## src/rtl/seq_age_arbiter_if.sv

```systemverilog
// Requester, grant and commit signals of the sequence-age arbiter.
// The master drives requests, commits and grant_rdy; the slave is the arbiter.
interface seq_age_arbiter_if #(
   parameter int p_num_reqs     = 4,
   parameter int p_seq_num_bits = 5,
   parameter int p_data_bits    = 32
);
   localparam int c_idx_bits = $clog2(p_num_reqs);

   logic                                 commit_val;
   logic [p_seq_num_bits-1:0]            commit_seq_num;

   logic [p_num_reqs-1:0]                req_val;
   logic [p_num_reqs-1:0]                req_rdy;
   logic [p_num_reqs*p_seq_num_bits-1:0] req_seq_num;
   logic [p_num_reqs*p_data_bits-1:0]    req_data;

   logic                                 grant_val;
   logic                                 grant_rdy;
   logic [p_seq_num_bits-1:0]            grant_seq_num;
   logic [p_data_bits-1:0]               grant_data;
   logic [c_idx_bits-1:0]                grant_idx;

   modport master (
      output commit_val, commit_seq_num,
      output req_val, req_seq_num, req_data,
      input  req_rdy,
      input  grant_val, grant_seq_num, grant_data, grant_idx,
      output grant_rdy
   );

   modport slave (
      input  commit_val, commit_seq_num,
      input  req_val, req_seq_num, req_data,
      output req_rdy,
      input  grant_rdy,
      output grant_val, grant_seq_num, grant_data, grant_idx
   );
endinterface

```

## src/rtl/seq_age_arbiter.sv

```systemverilog
// Picks the oldest valid requester relative to a wrapping "oldest in flight"
// pointer and hands it to a single-entry output register with full throughput.
module seq_age_arbiter #(
   parameter int p_num_reqs     = 4,
   parameter int p_seq_num_bits = 5,
   parameter int p_data_bits    = 32
) (
   input  logic              clk,
   input  logic              rst,
   seq_age_arbiter_if.slave  bus
);
   localparam int c_idx_bits = $clog2(p_num_reqs);

   logic [p_seq_num_bits-1:0] oldest_reg;
   logic [p_seq_num_bits-1:0] oldest_next;

   logic                      grant_val_reg;
   logic [p_seq_num_bits-1:0] grant_seq_num_reg;
   logic [p_data_bits-1:0]    grant_data_reg;
   logic [c_idx_bits-1:0]     grant_idx_reg;

   logic [p_seq_num_bits-1:0] seq_arr  [p_num_reqs];
   logic [p_data_bits-1:0]    data_arr [p_num_reqs];

   logic                      sel_found;
   logic [c_idx_bits-1:0]     sel_idx;
   logic [p_seq_num_bits-1:0] sel_seq;
   logic [p_data_bits-1:0]    sel_data;

   logic                      out_open;
   logic                      load_en;
   logic [p_num_reqs-1:0]     req_rdy_w;

   genvar gi;
   generate
      for (gi = 0; gi < p_num_reqs; gi++) begin : gen_unpack
         assign seq_arr[gi]  = bus.req_seq_num[gi*p_seq_num_bits +: p_seq_num_bits];
         assign data_arr[gi] = bus.req_data[gi*p_data_bits +: p_data_bits];
      end
   endgenerate

   // Wrapping age order: each term that lies below the oldest pointer flips the plain compare.
   function automatic logic is_older(
      input logic [p_seq_num_bits-1:0] a,
      input logic [p_seq_num_bits-1:0] b,
      input logic [p_seq_num_bits-1:0] base
   );
      return (a < b) ^ (a < base) ^ (b < base);
   endfunction

   always_comb begin
      oldest_next = oldest_reg;
      if (bus.commit_val) begin
         oldest_next = bus.commit_seq_num + 1'b1;
      end
   end

   // Strictly-older test keeps the lowest index on equal sequence numbers.
   always_comb begin
      sel_found = 1'b0;
      sel_idx   = '0;
      sel_seq   = '0;
      sel_data  = '0;
      for (int i = 0; i < p_num_reqs; i++) begin
         if (bus.req_val[i] && (!sel_found || is_older(seq_arr[i], sel_seq, oldest_reg))) begin
            sel_found = 1'b1;
            sel_idx   = i[c_idx_bits-1:0];
            sel_seq   = seq_arr[i];
            sel_data  = data_arr[i];
         end
      end
   end

   assign out_open = !grant_val_reg || bus.grant_rdy;
   assign load_en  = out_open && sel_found && !rst;

   generate
      for (gi = 0; gi < p_num_reqs; gi++) begin : gen_rdy
         assign req_rdy_w[gi] = load_en && (sel_idx == c_idx_bits'(gi));
      end
   endgenerate

   always_ff @(posedge clk) begin
      if (rst) begin
         oldest_reg        <= '0;
         grant_val_reg     <= 1'b0;
         grant_seq_num_reg <= '0;
         grant_data_reg    <= '0;
         grant_idx_reg     <= '0;
      end else begin
         oldest_reg <= oldest_next;
         if (out_open) begin
            grant_val_reg <= sel_found;
            if (sel_found) begin
               grant_seq_num_reg <= sel_seq;
               grant_data_reg    <= sel_data;
               grant_idx_reg     <= sel_idx;
            end
         end
      end
   end

   assign bus.req_rdy       = req_rdy_w;
   assign bus.grant_val     = grant_val_reg;
   assign bus.grant_seq_num = grant_seq_num_reg;
   assign bus.grant_data    = grant_data_reg;
   assign bus.grant_idx     = grant_idx_reg;
endmodule

```

## src/flat_wrapper.sv

```systemverilog
// flat-port wrapper written by rule: the top's interface ports become plain ports
module seq_age_arbiter_flat 
#(
   parameter int p_num_reqs     = 4,
   parameter int p_seq_num_bits = 5,
   parameter int p_data_bits    = 32
)
  (clk, rst, bus_commit_val, bus_commit_seq_num, bus_req_val, bus_req_seq_num, bus_req_data, bus_req_rdy, bus_grant_rdy, bus_grant_val, bus_grant_seq_num, bus_grant_data, bus_grant_idx);
  seq_age_arbiter_if #(.p_num_reqs(p_num_reqs), .p_seq_num_bits(p_seq_num_bits), .p_data_bits(p_data_bits)) bus_i ();
  input  logic clk;
  input  logic rst;
  input wire logic [$bits(bus_i.commit_val)-1:0] bus_commit_val;
  input wire logic [$bits(bus_i.commit_seq_num)-1:0] bus_commit_seq_num;
  input wire logic [$bits(bus_i.req_val)-1:0] bus_req_val;
  input wire logic [$bits(bus_i.req_seq_num)-1:0] bus_req_seq_num;
  input wire logic [$bits(bus_i.req_data)-1:0] bus_req_data;
  output wire logic [$bits(bus_i.req_rdy)-1:0] bus_req_rdy;
  input wire logic [$bits(bus_i.grant_rdy)-1:0] bus_grant_rdy;
  output wire logic [$bits(bus_i.grant_val)-1:0] bus_grant_val;
  output wire logic [$bits(bus_i.grant_seq_num)-1:0] bus_grant_seq_num;
  output wire logic [$bits(bus_i.grant_data)-1:0] bus_grant_data;
  output wire logic [$bits(bus_i.grant_idx)-1:0] bus_grant_idx;
  assign bus_i.commit_val = bus_commit_val;
  assign bus_i.commit_seq_num = bus_commit_seq_num;
  assign bus_i.req_val = bus_req_val;
  assign bus_i.req_seq_num = bus_req_seq_num;
  assign bus_i.req_data = bus_req_data;
  assign bus_req_rdy = bus_i.req_rdy;
  assign bus_i.grant_rdy = bus_grant_rdy;
  assign bus_grant_val = bus_i.grant_val;
  assign bus_grant_seq_num = bus_i.grant_seq_num;
  assign bus_grant_data = bus_i.grant_data;
  assign bus_grant_idx = bus_i.grant_idx;
  seq_age_arbiter #(.p_num_reqs(p_num_reqs), .p_seq_num_bits(p_seq_num_bits), .p_data_bits(p_data_bits)) u_core (.clk(clk), .rst(rst), .bus(bus_i));
endmodule
```

## config.mk

```make
export PLATFORM = ihp-sg13g2
export DESIGN_NAME = seq_age_arbiter_flat
export DESIGN_NICKNAME = d
export VERILOG_FILES = /design/src/rtl/seq_age_arbiter_if.sv /design/src/rtl/seq_age_arbiter.sv /design/src/flat_wrapper.sv
export SDC_FILE = /design/constraint.sdc
export NUM_CORES = 1
export LEC_CHECK = 0
export ABC_AREA = 1
export BUFFER_PORTS_ARGS = -buffer_cell sg13g2_buf_1
export CAP_MARGIN = 20
export CORE_ASPECT_RATIO = 2
export CORE_MARGIN = 20
export CORE_UTILIZATION = 28
export CTS_BUF_LIST = sg13g2_buf_8
export DETAILED_ROUTE_END_ITERATION = 6
export PLACE_DENSITY_LB_ADDON = 0.08
export SETUP_SLACK_MARGIN = 0.1
export SYNTH_ARGS = -nofsm -noshare
export SYNTH_HDL_FRONTEND = slang
export SYNTH_SLANG_ARGS = --single-unit
```

## constraint.sdc

```tcl
create_clock -name clk -period 4.3 [get_ports clk]
set_input_delay 0.86 -clock clk [delete_from_list [all_inputs] [get_ports clk]]
set_output_delay 0.86 -clock clk [all_outputs]
set_load 0.03 [all_outputs]
```

## ihp-sg13g2_excerpts/config.mk

```make
# Some lines of ihp-sg13g2/config.mk
# The design's config.mk overrides what is set with ?=.
export DONT_USE_CELLS += \
sg13g2_lgcp_1 \
sg13g2_sighold \
sg13g2_slgcp_1 \
sg13g2_dfrbp_2
export IO_PLACER_V ?= Metal2
export IO_PLACER_H ?= Metal3
export MIN_ROUTING_LAYER    ?= Metal2
export MAX_ROUTING_LAYER    ?= Metal5
```

## ihp-sg13g2_excerpts/tech.lef

```lef
# Some lines of ihp-sg13g2/lef/sg13g2_tech.lef
LAYER Metal2
  TYPE ROUTING ;
  DIRECTION VERTICAL ;
  PITCH 0.48 ;
  WIDTH 0.20 ;
END Metal2
LAYER Metal3
  TYPE ROUTING ;
  DIRECTION HORIZONTAL ;
  PITCH 0.42 ;
  WIDTH 0.20 ;
END Metal3
LAYER Metal4
  TYPE ROUTING ;
  DIRECTION VERTICAL ;
  PITCH 0.48 ;
  WIDTH 0.20 ;
END Metal4
LAYER Metal5
  TYPE ROUTING ;
  DIRECTION HORIZONTAL ;
  PITCH 0.42 ;
  WIDTH 0.20 ;
END Metal5
# Some lines of ihp-sg13g2/lef/sg13g2_stdcell.lef
SITE CoreSite
  CLASS CORE ;
  SIZE 0.48 BY 3.78 ;
END CoreSite
```

## ihp-sg13g2_excerpts/setRC.tcl

```tcl
# Some lines of ihp-sg13g2/setRC.tcl
# kohm/um and pF/um, for estimates until the routed wires are extracted.
set_layer_rc -layer Metal2 -resistance 2.53519E-03 -capacitance 1.69121E-04
set_layer_rc -layer Metal3 -resistance 1.54329E-03 -capacitance 1.82832E-04
set_layer_rc -layer Metal4 -resistance 6.31424E-04 -capacitance 1.66454E-04
set_layer_rc -layer Metal5 -resistance 6.84051E-04 -capacitance 8.57431E-05
set_wire_rc -signal -resistance 2.07259E-03 -capacitance 1.73072E-04
set_wire_rc -clock -resistance 2.48603E-03 -capacitance 1.44812E-04
```

## ihp-sg13g2_excerpts/cells.lib

```liberty
/* Parts of the Liberty data used for synthesis and timing (excerpt, values as in the source).
   Cells: for some kinds of gate, the type with the most instances after synthesis (run 1). It also
   covers part of the worst setup path after synthesis (run 1). Some of that path's arcs have their
   delay table, in full. Other cells, attributes and tables are omitted. */
/* ihp-sg13g2/lib/sg13g2_stdcell_typ_1p20V_25C.lib */
library (sg13g2_stdcell_typ_1p20V_25C) {
  delay_model : table_lookup;
  capacitive_load_unit (1,pf);
  leakage_power_unit : "1pW";
  time_unit : "1ns";
  voltage_unit : "1V";
  input_threshold_pct_fall : 50;
  input_threshold_pct_rise : 50;
  nom_temperature : 25;
  nom_voltage : 1.2;
  output_threshold_pct_fall : 50;
  output_threshold_pct_rise : 50;
  slew_lower_threshold_pct_fall : 20;
  slew_lower_threshold_pct_rise : 20;
  slew_upper_threshold_pct_fall : 80;
  slew_upper_threshold_pct_rise : 80;
  operating_conditions (sg13g2_stdcell_typ_1p20V_25C) {
    process : 1;
    temperature : 25;
    voltage : 1.2;
  }
  lu_table_template (TIMING_DELAY_7x7ds1) {
    variable_1 : input_net_transition;
    variable_2 : total_output_net_capacitance;
  }
  cell (sg13g2_a21oi_2) {
    area : 14.5152;
    pin (Y) {
      direction : "output";
      function : "!((A1*A2)+B1)";
      max_capacitance : 0.6;
      timing () {
        related_pin : "A1";
        timing_sense : negative_unate;
        timing_type : combinational;
        cell_rise (TIMING_DELAY_7x7ds1) {
          index_1 ("0.0186, 0.0966, 0.174, 0.3294, 0.6408, 1.263, 2.5074");
          index_2 ("0.001, 0.0468, 0.078, 0.1296, 0.216, 0.36, 0.6");
          values ( \
            "0.0426892, 0.17852, 0.269002, 0.418546, 0.668609, 1.08553, 1.78121", \
            "0.0672979, 0.210893, 0.301835, 0.45173, 0.702437, 1.11971, 1.81559", \
            "0.0802396, 0.238021, 0.330107, 0.480263, 0.7311, 1.14825, 1.84389", \
            "0.0951889, 0.285704, 0.384, 0.537452, 0.789222, 1.20678, 1.90207", \
            "0.110399, 0.361723, 0.476112, 0.64425, 0.905577, 1.32634, 2.02224", \
            "0.124845, 0.46811, 0.612654, 0.813549, 1.10723, 1.55231, 2.25791", \
            "0.1438, 0.608124, 0.804323, 1.06648, 1.4228, 1.93615, 2.69882" \
          );
        }
      }
    }
    pin (A1) {
      direction : "input";
      capacitance : 0.00581304;
      rise_capacitance : 0.00575811;
      fall_capacitance : 0.00586796;
    }
    pin (A2) {
      direction : "input";
      capacitance : 0.00608028;
      rise_capacitance : 0.00617136;
      fall_capacitance : 0.0059892;
    }
    pin (B1) {
      direction : "input";
      capacitance : 0.00564011;
      rise_capacitance : 0.00578165;
      fall_capacitance : 0.00549856;
    }
  }
  cell (sg13g2_dfrbpq_1) {
    area : 48.9888;
    cell_leakage_power : 510.516;
    pin (Q) {
      direction : "output";
      function : "IQ";
      max_capacitance : 0.3;
    }
    pin (CLK) {
      direction : "input";
      capacitance : 0.00276968;
      rise_capacitance : 0.00296935;
      fall_capacitance : 0.00253673;
    }
    pin (D) {
      direction : "input";
      capacitance : 0.00141962;
      rise_capacitance : 0.00140953;
      fall_capacitance : 0.00142972;
    }
    pin (RESET_B) {
      direction : "input";
      capacitance : 0.00508666;
      rise_capacitance : 0.00509659;
      fall_capacitance : 0.00507838;
    }
    ff (IQ,IQN) {
      clear : "RESET_B'";
      clocked_on : "CLK";
      next_state : "D";
    }
  }
  cell (sg13g2_inv_1) {
    area : 5.4432;
    cell_leakage_power : 63.0032;
    pin (Y) {
      direction : "output";
      function : "!(A)";
      max_capacitance : 0.3;
    }
    pin (A) {
      direction : "input";
      capacitance : 0.00286745;
      rise_capacitance : 0.0029192;
      fall_capacitance : 0.00281571;
    }
  }
  cell (sg13g2_nand2_1) {
    area : 7.2576;
    cell_leakage_power : 81.2456;
    pin (Y) {
      direction : "output";
      function : "!(A*B)";
      max_capacitance : 0.3;
    }
    pin (A) {
      direction : "input";
      capacitance : 0.00288593;
      rise_capacitance : 0.00292764;
      fall_capacitance : 0.00284422;
    }
    pin (B) {
      direction : "input";
      capacitance : 0.00297812;
      rise_capacitance : 0.00309603;
      fall_capacitance : 0.0028602;
    }
  }
  cell (sg13g2_nand2_2) {
    area : 10.8864;
    pin (Y) {
      direction : "output";
      function : "!(A*B)";
      max_capacitance : 0.6;
      timing () {
        related_pin : "A";
        timing_sense : negative_unate;
        timing_type : combinational;
        cell_fall (TIMING_DELAY_7x7ds1) {
          index_1 ("0.0186, 0.0966, 0.174, 0.3294, 0.6408, 1.263, 2.5074");
          index_2 ("0.001, 0.0468, 0.078, 0.1296, 0.216, 0.36, 0.6");
          values ( \
            "0.027759, 0.128487, 0.194985, 0.3049, 0.488909, 0.795165, 1.30555", \
            "0.0486642, 0.169885, 0.237191, 0.347275, 0.531201, 0.837848, 1.34838", \
            "0.0604594, 0.205843, 0.277278, 0.388975, 0.572965, 0.879277, 1.39052", \
            "0.0763355, 0.262417, 0.345925, 0.467489, 0.655471, 0.962134, 1.4726", \
            "0.099341, 0.346731, 0.452737, 0.598365, 0.809961, 1.12933, 1.64114", \
            "0.131764, 0.467953, 0.607116, 0.796369, 1.05556, 1.42464, 1.97195", \
            "0.178595, 0.631576, 0.82412, 1.07624, 1.41814, 1.88283, 2.53313" \
          );
        }
      }
    }
    pin (A) {
      direction : "input";
      capacitance : 0.00559162;
      rise_capacitance : 0.00568422;
      fall_capacitance : 0.00549903;
    }
    pin (B) {
      direction : "input";
      capacitance : 0.00571313;
      rise_capacitance : 0.00595231;
      fall_capacitance : 0.00547395;
    }
  }
  cell (sg13g2_nor2_1) {
    area : 7.2576;
    cell_leakage_power : 82.9235;
    pin (Y) {
      direction : "output";
      function : "!(A+B)";
      max_capacitance : 0.3;
    }
    pin (A) {
      direction : "input";
      capacitance : 0.00304068;
      rise_capacitance : 0.00301218;
      fall_capacitance : 0.00306918;
    }
    pin (B) {
      direction : "input";
      capacitance : 0.00291906;
      rise_capacitance : 0.00299277;
      fall_capacitance : 0.00284534;
    }
  }
  cell (sg13g2_nor2_2) {
    area : 10.8864;
    pin (Y) {
      direction : "output";
      function : "!(A+B)";
      max_capacitance : 0.3;
      timing () {
        related_pin : "B";
        timing_sense : negative_unate;
        timing_type : combinational;
        cell_rise (TIMING_DELAY_7x7ds1) {
          index_1 ("0.0186, 0.0966, 0.174, 0.3294, 0.6408, 1.263, 2.5074");
          index_2 ("0.001, 0.0234, 0.039, 0.0648, 0.108, 0.18, 0.3");
          values ( \
            "0.0310609, 0.0993172, 0.144975, 0.219761, 0.344584, 0.552478, 0.899323", \
            "0.0515849, 0.133242, 0.179925, 0.255235, 0.380412, 0.588677, 0.935714", \
            "0.062146, 0.161613, 0.212425, 0.289809, 0.415365, 0.623506, 0.970105", \
            "0.0767924, 0.204997, 0.266687, 0.354271, 0.486423, 0.696637, 1.04305", \
            "0.0960221, 0.26652, 0.346924, 0.456857, 0.612191, 0.839146, 1.19266", \
            "0.121341, 0.34647, 0.454533, 0.599503, 0.797765, 1.07213, 1.46405", \
            "0.153764, 0.45101, 0.594452, 0.790402, 1.05603, 1.41106, 1.90204" \
          );
        }
      }
    }
    pin (A) {
      direction : "input";
      capacitance : 0.00580332;
      rise_capacitance : 0.0057576;
      fall_capacitance : 0.00584904;
    }
    pin (B) {
      direction : "input";
      capacitance : 0.00560432;
      rise_capacitance : 0.00575112;
      fall_capacitance : 0.00545751;
    }
  }
  cell (sg13g2_o21ai_1) {
    area : 9.072;
    cell_leakage_power : 126.64;
    pin (Y) {
      direction : "output";
      function : "!((A1+A2)*B1)";
      max_capacitance : 0.3;
    }
    pin (A1) {
      direction : "input";
      capacitance : 0.00337155;
      rise_capacitance : 0.00346418;
      fall_capacitance : 0.00327892;
    }
    pin (A2) {
      direction : "input";
      capacitance : 0.0033406;
      rise_capacitance : 0.00352754;
      fall_capacitance : 0.00315366;
    }
    pin (B1) {
      direction : "input";
      capacitance : 0.00320963;
      rise_capacitance : 0.00329962;
      fall_capacitance : 0.00311964;
    }
  }
}
```

# After elaboration in Yosys (flattened, before gate mapping)
# Index checks and enable logic that the tools add are counted.
# op_classes
n_addsub,1
n_mul,0
n_div,0
n_lt_le_gt_ge,9
n_eq_ne,3
shift,0
muxes,15
n_bitwise,6
n_reduce_logical,20
# op_table
operator,n
$mux 32,4
$lt 5x5->1,9
$mux 5,4
$logic_and 1x1->1,9
$xor 1x1->1,6
$add 5x1->5 const B,1
$logic_not 1->1,5
$mux 1,5
$eq 2x2->1 const B,2
$logic_or 1x1->1,4
$mux 2,2
$eq 2x1->1 const B,1
$logic_not 2->1,1
$reduce_and 2->1,1
# totals
reg_bits,45
latch_bits,0
ramBits,0
rom_bits,0
in_bits,161
output_inout_bits,44
memories,0

# Logic depth before layout (Yosys ltp)
# Gate-level depths: netlist (run 1).
# logic_depth
word_depth,22
ltp_mapped,41

# Worst setup path before layout (run 1)
# No wires, ideal clock.
# synth_path
kind,input to output
start,input port bus_req_val[0]
end,output port bus_req_rdy[0]
t_arrival_ns,3.282
required_ns,3.440
setup_slack_ns,0.158
stages,35
n_path_buf,5
cell_sequence,buf_8 buf_4 nand3_1 nand3_1 nor2_1 nor2_2 nand3_1 nand2_1 nand2_2 nand2_2 buf_8 nand2_2 nand2_2 nor2_1 nor2_2 nand2_1 nand2_1 nand2_1 nand2_1 nand2_2 nand2_2 nand2_2 buf_8 nand2_2 nand2_2 nand2_1 nand2_1 a21oi_2 nand2_1 a21oi_2 nand2_2 nand2_2 inv_4 buf_2 nor4_1
# synth_via
elab_chain_cells,22
elab_cells_between_ends,35
classes_between,order compare (6); mux (10); bitwise (6); reduce/logical (13)
# synth_rtl
item,line,source
from (decl),flat_wrapper.sv:14,input wire logic [$bits(bus_i.req_val)-1:0] bus_req_val;
$mux 5,seq_age_arbiter.sv:65,"if (bus.req_val[i] && (!sel_found || is_older(seq_arr[i], sel_seq, oldest_reg))) begin"
$lt 5x5->1,seq_age_arbiter.sv:48,return (a < b) ^ (a < base) ^ (b < base);
$xor 1x1->1 (2 in a row),seq_age_arbiter.sv:48,
$logic_or 1x1->1,seq_age_arbiter.sv:65,
$logic_and 1x1->1,seq_age_arbiter.sv:65,
$mux 5,seq_age_arbiter.sv:65,
$lt 5x5->1,seq_age_arbiter.sv:48,
$xor 1x1->1 (2 in a row),seq_age_arbiter.sv:48,
(+2 left out),-,
$mux 5,seq_age_arbiter.sv:65,
$lt 5x5->1,seq_age_arbiter.sv:48,
$xor 1x1->1 (2 in a row),seq_age_arbiter.sv:48,
$logic_or 1x1->1,seq_age_arbiter.sv:65,
$logic_and 1x1->1,seq_age_arbiter.sv:65,
$mux 1,seq_age_arbiter.sv:65,
$logic_and 1x1->1 (2 in a row),seq_age_arbiter.sv:75,assign load_en = out_open && sel_found && !rst;
$logic_and 1x1->1 (*),seq_age_arbiter.sv:79,assign req_rdy_w[gi] = load_en && (sel_idx == c_idx_bits'(gi));
to (decl),flat_wrapper.sv:17,output wire logic [$bits(bus_i.req_rdy)-1:0] bus_req_rdy;
# Every way passes the cells marked *; elsewhere a longest branch is shown, timed or not.

# Worst setup path in the final report (run 1)
# layout_path
start,input port bus_req_val[0]
end,register u_core.grant_idx_reg[0] (netlist: u_core.bus.grant_idx[0])
# layout_via
elab_chain_cells,20
elab_cells_between_ends,32
classes_between,order compare (6); mux (10); bitwise (6); reduce/logical (10)
# layout_rtl
item,line,source
$mux 5,seq_age_arbiter.sv:65,
$lt 5x5->1,seq_age_arbiter.sv:48,
$xor 1x1->1 (2 in a row),seq_age_arbiter.sv:48,
$logic_or 1x1->1,seq_age_arbiter.sv:65,
$logic_and 1x1->1,seq_age_arbiter.sv:65,
$mux 5,seq_age_arbiter.sv:65,
$lt 5x5->1,seq_age_arbiter.sv:48,
$xor 1x1->1 (2 in a row),seq_age_arbiter.sv:48,
$logic_or 1x1->1,seq_age_arbiter.sv:65,
$logic_and 1x1->1,seq_age_arbiter.sv:65,
$mux 5,seq_age_arbiter.sv:65,
$lt 5x5->1,seq_age_arbiter.sv:48,
$xor 1x1->1 (2 in a row),seq_age_arbiter.sv:48,
$logic_or 1x1->1,seq_age_arbiter.sv:65,
$logic_and 1x1->1,seq_age_arbiter.sv:65,
$mux 1,seq_age_arbiter.sv:65,
$reduce_and 2->1 (no source line),-,
to (signal assigned),seq_age_arbiter.sv:97,grant_idx_reg <= sel_idx;
to (decl),seq_age_arbiter.sv:20,logic [c_idx_bits-1:0] grant_idx_reg;
# Several ways; a longest one is shown, not always the timed one.
# A chain may end at the register's enable or synchronous reset.

# Use of the excerpt's cells after synthesis (run 1)
# synth_cells_by_type
cell,n,area_um2
nand2_1,141,1023.3
o21ai_1,106,961.6
inv_1,91,495.3
nor2_1,89,645.9
dfrbpq_1,45,2204.5
nand2_2,26,283.0
nor2_2,9,98.0
a21oi_2,3,43.5
types not in the excerpt (20),211,2113.2
total,721,7868.4

# Cell delays on the worst setup path before layout (run 1)
# No wires, ideal clock.
# synth_path_start
kind,input to output
input_arrival_ns,0.8600
# synth_arcs
cell,arc,edge_in_out,input_transition_ns,output_load_pF,arc_delay_ns,out_arrival_ns
buf_8,A->X,rise->rise,0.0000,0.0330,0.0593,0.9193
buf_4,A->X,rise->rise,0.0290,0.0276,0.0982,1.0175
nand3_1,B->Y,rise->fall,0.0448,0.0029,0.0735,1.0910
nand3_1,C->Y,fall->rise,0.0536,0.0030,0.0513,1.1424
nor2_1,A->Y,rise->fall,0.0389,0.0055,0.0433,1.1856
nor2_2,B->Y,fall->rise,0.0315,0.0059,0.0498,1.2354
nand3_1,A->Y,rise->fall,0.0444,0.0028,0.0639,1.2993
nand2_1,A->Y,fall->rise,0.0530,0.0060,0.0483,1.3476
nand2_2,B->Y,rise->fall,0.0428,0.0197,0.0833,1.4309
nand2_2,A->Y,fall->rise,0.0766,0.0087,0.0484,1.4793
buf_8,A->X,rise->rise,0.0437,0.0302,0.0795,1.5588
nand2_2,A->Y,rise->fall,0.0296,0.0083,0.0473,1.6061
(+11 left out),-,-,-,-,-,-
nand2_2,A->Y,fall->rise,0.0316,0.0057,0.0307,2.2436
nand2_2,A->Y,rise->fall,0.0339,0.0117,0.0563,2.3000
nand2_1,A->Y,fall->rise,0.0498,0.0029,0.0374,2.3373
nand2_1,A->Y,rise->fall,0.0295,0.0060,0.0548,2.3922
a21oi_2,A2->Y,fall->rise,0.0479,0.0058,0.0758,2.4680
nand2_1,A->Y,rise->fall,0.0525,0.0059,0.0622,2.5302
a21oi_2,A1->Y,fall->rise,0.0511,0.0057,0.0672,2.5974
nand2_2,A->Y,rise->fall,0.0552,0.0055,0.0484,2.6458
nand2_2,A->Y,fall->rise,0.0357,0.0285,0.0674,2.7133
inv_4,A->Y,rise->fall,0.0692,0.0145,0.0375,2.7507
buf_2,A->X,fall->fall,0.0258,0.0284,0.1013,2.8520
nor4_1,D->Y,fall->rise,0.0555,0.0300,0.4305,3.2825
# synth_capture
t_arrival_ns,3.2825
required_ns,3.4400
setup_slack_ns,0.1575

==> implementation parameters, run 1 <==
Parameter                              Value

Routing
  Number of violations reported at the end of detailed-routing iteration 0 ... 265
  Overall routed net length ... 26590 um
  Detailed-route via count ... 5414
  DRT Pass-1 Iters ... 4
  Via density ... 5.084
  Detail Route Antenna Nets ... 0
  DRC viols ... 0
  Routed WL per cell ... 24.96 um
  DRT Metal2 WL ... 14200 um
  WL Metal4 ... 701 um
  DR WL Metal3 ... 11690 um

Timing
  Hold Slack ... 304.3 ps
  Largest clock skew in the final design ... 3.994 ps
  Slew @ Worst Pin ... 259.5 ps
  Final Worst Setup Slack ... 35.10 ps
  Number of hold violations in the final report ... 0
  Max-fanout violation count ... 0
  Unrepaired setup endpoints after global routing ... true
  Final period demand of the worst path ... 4265 ps
  Achievable clock frequency ... 0.2345 GHz
  Share of the clock period used by the worst path ... 0.9918
  Number of failing setup endpoints in the final timing report ... 0
  Max-Slew Margin vs Limit ... 0.8965
  Pins Over Slew Limit ... 0

Floorplan
  Height of the die ... 277.1 um
  Number of tap cells added at floorplan ... 0
  Number of placement rows ... 62
  Initial standard-cell utilization of the core ... 0.2844
  Core area ... 27670 sq um
  IO Pins ... 205
  Horizontal die dimension ... 158.5 um
  DIE AREA ... 43930 sq um

Worst setup path
  Worst R2R Setup Slack ... 370 ps
  Worst-path fanout max ... 7
  Endpoint arrival time on the critical path ... 4320 ps
  Critical path capture point type ... flop
  Category of the worst setup path launch point ... input port
  R2R depth ... 51
  Required time reported for the critical path endpoint ... 4350 ps
  Type of the worst setup path ... in -> reg
  Crit-path slowest cell ... nand2_2
  Largest incremental delay on the critical path ... 130 ps

Logic synthesis
  Synth unique cells ... 28
  Top post-synthesis cells by area ... dfrbpq_1 (28%), nand2_1 (13%), o21ai_1 (12%)
  Summed instance area of the synthesized netlist ... 7869 sq um
  Sequential element share of the synthesized area ... 0.2802
  Mean area per synthesized cell ... 10.91 sq um
  Synth top area share ... 0.2802
  Count of mapped cells out of synthesis ... 721
  Yosys warnings ... 1
  Cell taking the most area after synthesis ... dfrbpq_1
  Synthesized flop and latch total ... 45

Place
  Total of buffers placed on input and output ports ... 204
  Dpl cell area ... 9709 sq um
  Final estimated routing congestion in global placement ... 0.6016
  DPL Wire Length ... 22560 um
  Setup Slack @ Placement ... -130.4 ps

Global route
  Pin count of the biggest net entering global routing ... 9
  Via count of the first global-routing pass ... 5482
  Overall track demand over capacity in global routing ... 0.08074
  Global route overflow ... 0
  Global-route wire length before repair ... 38840 um
  Number of antenna violations at the first check in global routing ... 0

Finish
  Number of antenna diodes ... 0
  Layout area overhead ... 35.79%
  Share of post-route cells with drive strength above 1 ... 0.1211
  Layout Nets ... 1225
  Final core utilization ... 0.3861
  Largest register FFs ... 32
  Summed area of non-filler cells in the final layout ... 10690 sq um

Power and ir drop
  Share of total power in combinational logic ... 0.367
  Clock network power share ... 0.186
  PwrDens ... 137.6 nW/um^2
  Maximum VDD drop ... 5.144 mV
  Share of power burned in registers ... 0.448
  Int Pwr ... 0.9955 mW
  Net switching power ... 0.4735 mW
  Design Power ... 1.470 mW
  Switching power as a share of total power ... 0.3221
  Lkg Pwr ... 1074 nW

Clock network
  Latest clock arrival within the worst-skew pair ... 180 ps
  Sink Count ... 45
  Clock buffer depth ... 2
  H-tree levels ... 3
  Root Buffer Master ... buf_8
  TritonCTS clock tree ... done
  TritonCTS Buffers ... 9
  Clock edge transition at the registers on the reported setup and hold paths ... 30 ps

Status
  Status ... finished clean

Hold path
  Cell depth of the worst hold path ... 2
  Worst hold-check path type ... reg -> reg

Job
  Number of violations of the max-capacitance limit ... 0
-- layer usage --
layer,vias to the layer above,part of all wire,global-route usage
Metal1,2980,-,-
Metal2,2340,0.53,0.2086
Metal3,94,0.44,0.1241
Metal4,0,0.026,0.0006231
Metal5,-,0,0
-- synthesized netlist by cell type, drive strengths merged --
library cell  count
nor2             98
nand3            95
nand4             1
nand2b            5
a22oi            16
nor3              1
dfrbpq           45
nand2           167
buf              49
tiehi             1
a21oi            27
nand3b            1
and2              1
inv              99
nor2b             5
nor4              1
o21ai           106
xnor2             3
-- stage by stage --
step,std cells,TNS (ps)
finish,1065,0
global route,1065,-879.7
CTS,1053,0
detailed placement,1006,-851.0
global placement,1006,-284.2
floorplan,765,0
-- layout make-up --
cell class / count / area, sq um
clock inverter: 3 / 16.33
inverter: 99 / 566.1
fill: 1999 / 16990
tie: 45 / 326.6
multi-input combinational: 527 / 4648
clock buffer: 9 / 212.3
sequential: 45 / 2205
timing repair buffer: 337 / 2711
-- worst max-delay path: cells and delay by family --
kind            cells  cell delay (ps)
buf+inv            22             1440
compound gates      5              390
simple gates       24             1600
-- cells in the final DEF, fill, tap and decap left out, types with 16 or more instances in the layout --
master,count
buf_2,18
inv_1,91
nand3_1,95
nor2_2,21
dfrbpq_1,45
o21ai_1,106
nand2_2,48
a22oi_1,16
a21oi_1,23
buf_1,305
tiehi,45
buf_8,20
nand2_1,119
nor2_1,77
-- cells by family after synthesis --
family	synth area share
and+or+nand+nor	0.3895
AOI/OAI and AO/OA	0.1775
buffers and inverters	0.1464
DFF	0.2802
xor gates and xnor gates	0.005534
other	0.0009224
-- repair_timing --
| action | in CTS | in global routing |
|---|---|---|
| setup endpoints to repair | 4 | 35 |
| hold buffers | 0 | 0 |
| gates resized for setup | 14 | 74 |
| pin swaps | 5 | 23 |
| setup buffers | 35 | 12 |
-- power by group through the flow --
stage | sequential (mW) | clock, mW | combinational [mW]
after floorplan | 0.701 | 0 | 0.295
after global placement | 0.663 | 0 | 0.482
after global routing | 0.662 | 0.298 | 0.605
after CTS | 0.659 | 0.283 | 0.504
final | 0.658 | 0.273 | 0.539
after detailed placement | 0.664 | 0 | 0.480
-- final timing paths --
check	start	endpoint
hold / removal	u_core.bus.grant_seq_num[0]	u_core.bus.grant_seq_num[0]
setup / recovery	bus_req_val[0]	u_core.bus.grant_idx[0]
setup reg to reg	u_core.oldest_reg[3]	u_core.bus.grant_idx[0]
hold reg to reg	u_core.bus.grant_seq_num[0]	u_core.bus.grant_seq_num[0]
Note: power is estimated with default switching activity, not from simulation.
==> inputs of run 2 (changes only) <==
--- a/config.mk
+++ b/config.mk
@@ -14,6 +14,7 @@
 export CTS_BUF_LIST = sg13g2_buf_8
 export DETAILED_ROUTE_END_ITERATION = 6
 export PLACE_DENSITY_LB_ADDON = 0.08
+export REMOVE_ABC_BUFFERS = 1
 export SETUP_SLACK_MARGIN = 0.1
 export SYNTH_ARGS = -nofsm -noshare
 export SYNTH_HDL_FRONTEND = slang
==> run 2 against run 1 <==
Compared with the run above: flip-flop and latch count unchanged; maximum frequency is 0.66% higher; register-to-register slack gained 400 ps; design area decreased by 0.25%; clock power about the same; worst setup slack improved by 28 ps; total power about the same; sequential share of layout area grew 0.053 points; clock skew grew 1.2 ps; critical path depth shrank 16; final cell count fell by 0.47%.
==> implementation parameters, run 2 (same netlist as run 1, synthesis figures left out) <==
Parameter                              Value

Status
  Status ... finished clean

Worst setup path
  Crit-path slowest cell ... buf_8
  Type of the worst setup path ... in -> out
  Critical path buffer and inverter count ... 9
  R2R depth ... 38
  Worst path most repeated cell ... nand2_2
  Crit path max-delay family ... simple AND/OR/NAND/NOR gates
  Endpoint arrival time on the critical path ... 3380 ps
  Largest incremental delay on the critical path ... 110 ps
  Critical path depth in cells ... 35
  Category of the worst setup path launch point ... input port
  Worst-path fanout max ... 8
  Required time reported for the critical path endpoint ... 3440 ps
  Worst R2R Setup Slack ... 770 ps
  Worst reg2reg startpoint ... u_core.oldest_reg[1]
  Endpoint of the worst register-to-register path ... u_core.bus.grant_data[21]
  Critical path capture point type ... primary output

Timing
  Largest clock skew in the final design ... 5.184 ps
  Achievable clock frequency ... 0.2360 GHz
  Slew @ Worst Pin ... 263.7 ps
  Share of the clock period used by the worst path ... 0.9853
  Final period demand of the worst path ... 4237 ps
  Max-Slew Margin vs Limit ... 0.8948
  Max-fanout violation count ... 0
  Setup_tns ... 0 ps
  Number of failing setup endpoints in the final timing report ... 0
  Unrepaired setup endpoints after global routing ... true
  Pins Over Slew Limit ... 0
  Number of hold violations in the final report ... 0

Place
  Placed instance count ... 1025
  Final estimated routing congestion in global placement ... 0.5799
  Total of buffers placed on input and output ports ... 204
  DPL Wire Length ... 22400 um
  Dpl cell area ... 9907 sq um

Routing
  Via density ... 4.978
  Number of violations reported at the end of detailed-routing iteration 0 ... 246
  Detail Route Antenna Nets ... 0
  Detailed-route via count ... 5277
  Routed WL per cell ... 24.58 um
  DRC viols ... 0
  Overall routed net length ... 26050 um
  DRT Pass-1 Iters ... 7

Clock network
  H-tree levels ... 3
  TritonCTS Buffers ... 9
  TritonCTS clock tree ... done
  Latest clock arrival within the worst-skew pair ... 170 ps
  Clock buffer depth ... 2
  Root Buffer Master ... buf_8
  # hold bufs at CTS ... 0
  Sink Count ... 45
  Clock edge transition at the registers on the reported setup and hold paths ... 30 ps

Global route
  Overall track demand over capacity in global routing ... 0.08067
  Via count of the first global-routing pass ... 5393
  Number of antenna violations at the first check in global routing ... 0
  Pin count of the biggest net entering global routing ... 9
  Global route overflow ... 0
  Global-route wire length before repair ... 39020 um

Finish
  Summed area of non-filler cells in the final layout ... 10660 sq um
  Multi-input logic area ... 4656 sq um
  Share of post-route cells with drive strength above 1 ... 0.1160
  Layout Nets ... 1220
  Commonest cells after routing, fill and taps aside ... buf_1 (306), nand2_1 (122), o21ai_1 (106)
  Reg area ... 2205 sq um
  Number of antenna diodes ... 0
  Layout area overhead ... 35.44%
  Largest register FFs ... 32
  Most frequent standard cell in the layout excluding fill and tap cells ... buf_1
  Number of fill cells in the layout ... 2024
  Post-Layout Cell Count ... 1060

Hold path
  Hold path endpoint ... u_core.bus.grant_seq_num[1]
  Worst min-delay path startpoint ... u_core.bus.grant_seq_num[1]
  Cell depth of the worst hold path ... 2
  Worst hold-check path type ... reg -> reg

Floorplan
  DIE AREA ... 43930 sq um
  Height of the die ... 277.1 um
  Number of tap cells added at floorplan ... 0
  IO Pins ... 205
  Horizontal die dimension ... 158.5 um
  Core area ... 27670 sq um
  Number of placement rows ... 62
  Initial standard-cell utilization of the core ... 0.2844

Job
  Number of violations of the max-capacitance limit ... 0

Power and ir drop
  Maximum VDD drop ... 1.594 mV
  PwrDens ... 137.9 nW/um^2
  Lkg Pwr ... 1071 nW
run 2: changes by cell type in the layout (fill, tap and decap cells not counted):
cell,change
nand2_1,+3
buf_16,+1
buf_1,+1
buf_4,+2
inv_1,+1
buf_2,-6
nor2_2,+2
inv_8,+1
buf_8,-3
a21oi_1,-2
inv_2,-2
nand2_2,-3
nor2_1,-2
a21oi_2,+2
run 2: how the worst max path moves through the flow:
stage | from | endpoint
global route | bus_req_seq_num[4] | bus_req_rdy[1]
detailed placement | bus_req_val[0] | bus_req_rdy[1]
global placement | bus_req_val[0] | bus_req_rdy[1]
CTS | bus_req_val[0] | bus_req_rdy[1]
finish | bus_req_val[0] | bus_req_rdy[2]
floorplan | bus_req_seq_num[4] | bus_req_rdy[2]
run 2: report_power, final:
| part | internal, mW | switching (mW) |
|---|---|---|
| Combinational | 0.204 | 0.337 |
| Clock | 0.156 | 0.118 |
| Sequential | 0.634 | 0.0206 |
| Total | 0.994 | 0.475 |
run 2: repair_timing:
item / CTS / global route
pin swaps: 16 / 18
resized for setup: 30 / 44
setup endpoints to repair: 18 / 31
setup buffers: 16 / 7
run 2: per-stage QoR:
step	setup slack [ps]	utilization	hold WS [ps]	total power [mW]
finish	63.03	0.3851	303.2	1.470
global placement	-209.2	0.3580	294.5	1.163
detailed placement	-231.8	0.3580	298.9	1.161
floorplan	-787.7	-	348.9	0.9466
CTS	82.01	0.3765	308.7	1.463
global route	-175.3	0.3851	324.1	1.570
run 2: layer usage:
layer	global-route usage	vias to the layer above	wire, um
Metal5	0	-	23
Metal4	0	2	871
Metal3	0.1149	90	10690
Metal2	0.2212	2223	14470
Metal1	-	2962	-
run 2: cell type report:
class	instances	area share
Tie cell	45	0.03064
Sequential cell	45	0.2068
Inverter	99	0.05397
Clock inverter	3	0.001532
Clock buffer	9	0.01992
Multi-Input combinational cell	527	0.4368
Timing Repair Buffer	332	0.2503
run 2: worst reg2reg max path, delay by kind of cell, from the launching register on:
family	cells	stage delay [ps]
AOI/OAI and AO/OA	3	350
buffers and inverters	11	1180
DFF	1	320
and+or+nand+nor	24	1560
==> inputs of run 3 (changes only) <==
==> constraint.sdc (replaced) <==
create_clock -name clk -period 5.1 [get_ports clk]
set_input_delay 1.02 -clock clk [delete_from_list [all_inputs] [get_ports clk]]
set_output_delay 1.02 -clock clk [all_outputs]
set_load 0.03 [all_outputs]
==> run 3 against run 2 <==
Compared with the run above: flip-flop and latch count unchanged; design area down 6.6%; sequential share of layout area up 1.5 points; final cell count down 4.9%; critical path depth up 3; clock skew down 1.1 ps.
==> implementation parameters, run 3 (same netlist as run 1, synthesis figures left out) <==
Parameter                              Value

Status
  Status ... finished clean

Power and ir drop
  Share of total power in combinational logic ... 0.342
  Lkg Pwr ... 1108 nW
  Share of power burned in registers ... 0.466
  Switching power as a share of total power ... 0.3218
  PwrDens ... 119.4 nW/um^2
  Net switching power ... 0.3825 mW
  Clock network power share ... 0.193
  Int Pwr ... 0.8050 mW
  Maximum VDD drop ... 3.908 mV

Routing
  Detail Route Antenna Nets ... 0
  DR WL Metal3 ... 10760 um
  DRT Metal2 WL ... 13880 um
  DRC viols ... 0
  Overall routed net length ... 25510 um
  DRT Pass-1 Iters ... 4
  Number of violations reported at the end of detailed-routing iteration 0 ... 265
  WL Metal4 ... 878 um
  Detailed-route via count ... 5200
  Via density ... 5.159
  Routed WL per cell ... 25.31 um

Worst setup path
  Worst-path fanout max ... 7
  Endpoint arrival time on the critical path ... 3740 ps
  Worst setup path startpoint ... bus_req_val[0]
  Largest incremental delay on the critical path ... 130 ps
  Critical path capture point type ... primary output
  Type of the worst setup path ... in -> out
  R2R depth ... 41
  Required time reported for the critical path endpoint ... 4080 ps
  Worst path most repeated cell ... nand2_2
  Worst reg2reg startpoint ... u_core.oldest_reg[2]
  Crit-path slowest cell ... buf_2
  Endpoint of the worst register-to-register path ... u_core.bus.grant_data[8]
  Crit path to ... bus_req_rdy[1]
  Category of the worst setup path launch point ... input port
  Worst R2R Setup Slack ... 1180 ps

Timing
  Max-fanout violation count ... 0
  Hold Slack ... 302.6 ps
  Final period demand of the worst path ... 4759 ps
  Max-Slew Margin vs Limit ... 0.8674
  Setup_tns ... 0 ps
  Slew @ Worst Pin ... 332.5 ps
  Pins Over Slew Limit ... 0
  Largest clock skew in the final design ... 4.095 ps
  Number of hold violations in the final report ... 0
  Share of the clock period used by the worst path ... 0.9331
  Number of failing setup endpoints in the final timing report ... 0
  Achievable clock frequency ... 0.2101 GHz
  Unrepaired setup endpoints after global routing ... false
  Final Worst Setup Slack ... 341.0 ps

Clock network
  Root Buffer Master ... buf_8
  Latest clock arrival within the worst-skew pair ... 180 ps
  TritonCTS clock tree ... done
  H-tree levels ... 3
  Sink Count ... 45
  # hold bufs at CTS ... 0
  Clock edge transition at the registers on the reported setup and hold paths ... 30 ps
  TritonCTS Buffers ... 9
  Clock buffer depth ... 2

Floorplan
  Horizontal die dimension ... 158.5 um
  Initial standard-cell utilization of the core ... 0.2844
  Number of tap cells added at floorplan ... 0
  Number of placement rows ... 62
  DIE AREA ... 43930 sq um
  Core area ... 27670 sq um
  Height of the die ... 277.1 um
  IO Pins ... 205

Global route
  Number of antenna violations at the first check in global routing ... 0
  Overall track demand over capacity in global routing ... 0.07937
  Global-route wire length before repair ... 38330 um
  Pin count of the biggest net entering global routing ... 9
  Via count of the first global-routing pass ... 5301
  Global route overflow ... 0

Finish
  Share of post-route cells with drive strength above 1 ... 0.07738
  Most frequent standard cell in the layout excluding fill and tap cells ... buf_1
  Final core utilization ... 0.3598
  Largest register FFs ... 32
  Layout Nets ... 1168
  Commonest cells after routing, fill and taps aside ... buf_1 (269), nand2_1 (135), o21ai_1 (106)
  Layout area overhead ... 26.52%
  Post-Layout Cell Count ... 1008
  Number of antenna diodes ... 0

Job
  Number of violations of the max-capacitance limit ... 0

Place
  Total of buffers placed on input and output ports ... 204
  Setup Slack @ Placement ... 85.21 ps
  Placed instance count ... 980
  Final estimated routing congestion in global placement ... 0.5857
  DPL Wire Length ... 22150 um

Hold path
  Worst hold-check path type ... reg -> reg
-- run 3: timing repair --
action,4_1_cts,5_1_grt
setup buffers,0,16
endpoints found under the setup margin,1,13
resized for setup,2,20
pin swaps,0,4
-- run 3: cell type report --
cell class | count | area, sq um
timing repair buffer | 280 | 2096
tie | 45 | 326.6
fill | 2022 | 17720
sequential | 45 | 2205
clock inverter | 3 | 16.33
clock buffer | 9 | 212.3
multi-input combinational | 527 | 4538
inverter | 99 | 562.5
-- run 3: critical path: cells and delay by family --
kind	cells	cell delay, ps
simple gates	29	1890
buf+inv	7	670
compound gates	2	140
-- run 3: routing by layer --
layer	GRT usage	up-vias	part of all wire
Metal5	0	-	0
Metal4	0	0	0.034
Metal3	0.1155	86	0.42
Metal2	0.2143	2250	0.54
Metal1	-	2864	-
-- run 3: stage by stage --
step | total power [mW] | cell area (sq um)
2_1_floorplan | 0.7981 | 7597
3_3_place_gp | 0.9563 | 9531
3_5_place_dp | 0.9547 | 9531
4_1_cts | 1.191 | 9763
5_1_grt | 1.273 | 9956
6_report | 1.189 | 9956
-- run 3: worst min path at each step --
stage / to / depth (start not counted) / start / slack, ps
after floorplan: u_core.oldest_reg[0] / 2 / u_core.oldest_reg[0] / 350
after global placement: u_core.bus.grant_seq_num[2] / 2 / u_core.bus.grant_seq_num[2] / 300
after detailed placement: u_core.bus.grant_seq_num[3] / 2 / u_core.bus.grant_seq_num[3] / 300
after CTS: u_core.bus.grant_seq_num[3] / 2 / u_core.bus.grant_seq_num[3] / 310
after global routing: u_core.bus.grant_seq_num[4] / 2 / u_core.bus.grant_seq_num[4] / 330
final: u_core.bus.grant_seq_num[4] / 2 / u_core.bus.grant_seq_num[4] / 300
-- run 3: power by group through the flow --
stage          Combinational [mW]  Sequential [mW]  Clock (mW)
3_3_place_gp                0.398            0.558           0
2_1_floorplan               0.205            0.593           0
3_5_place_dp                0.396            0.559           0
4_1_cts                     0.398            0.554       0.238
6_report                    0.406            0.554       0.229
5_1_grt                     0.463            0.558       0.252
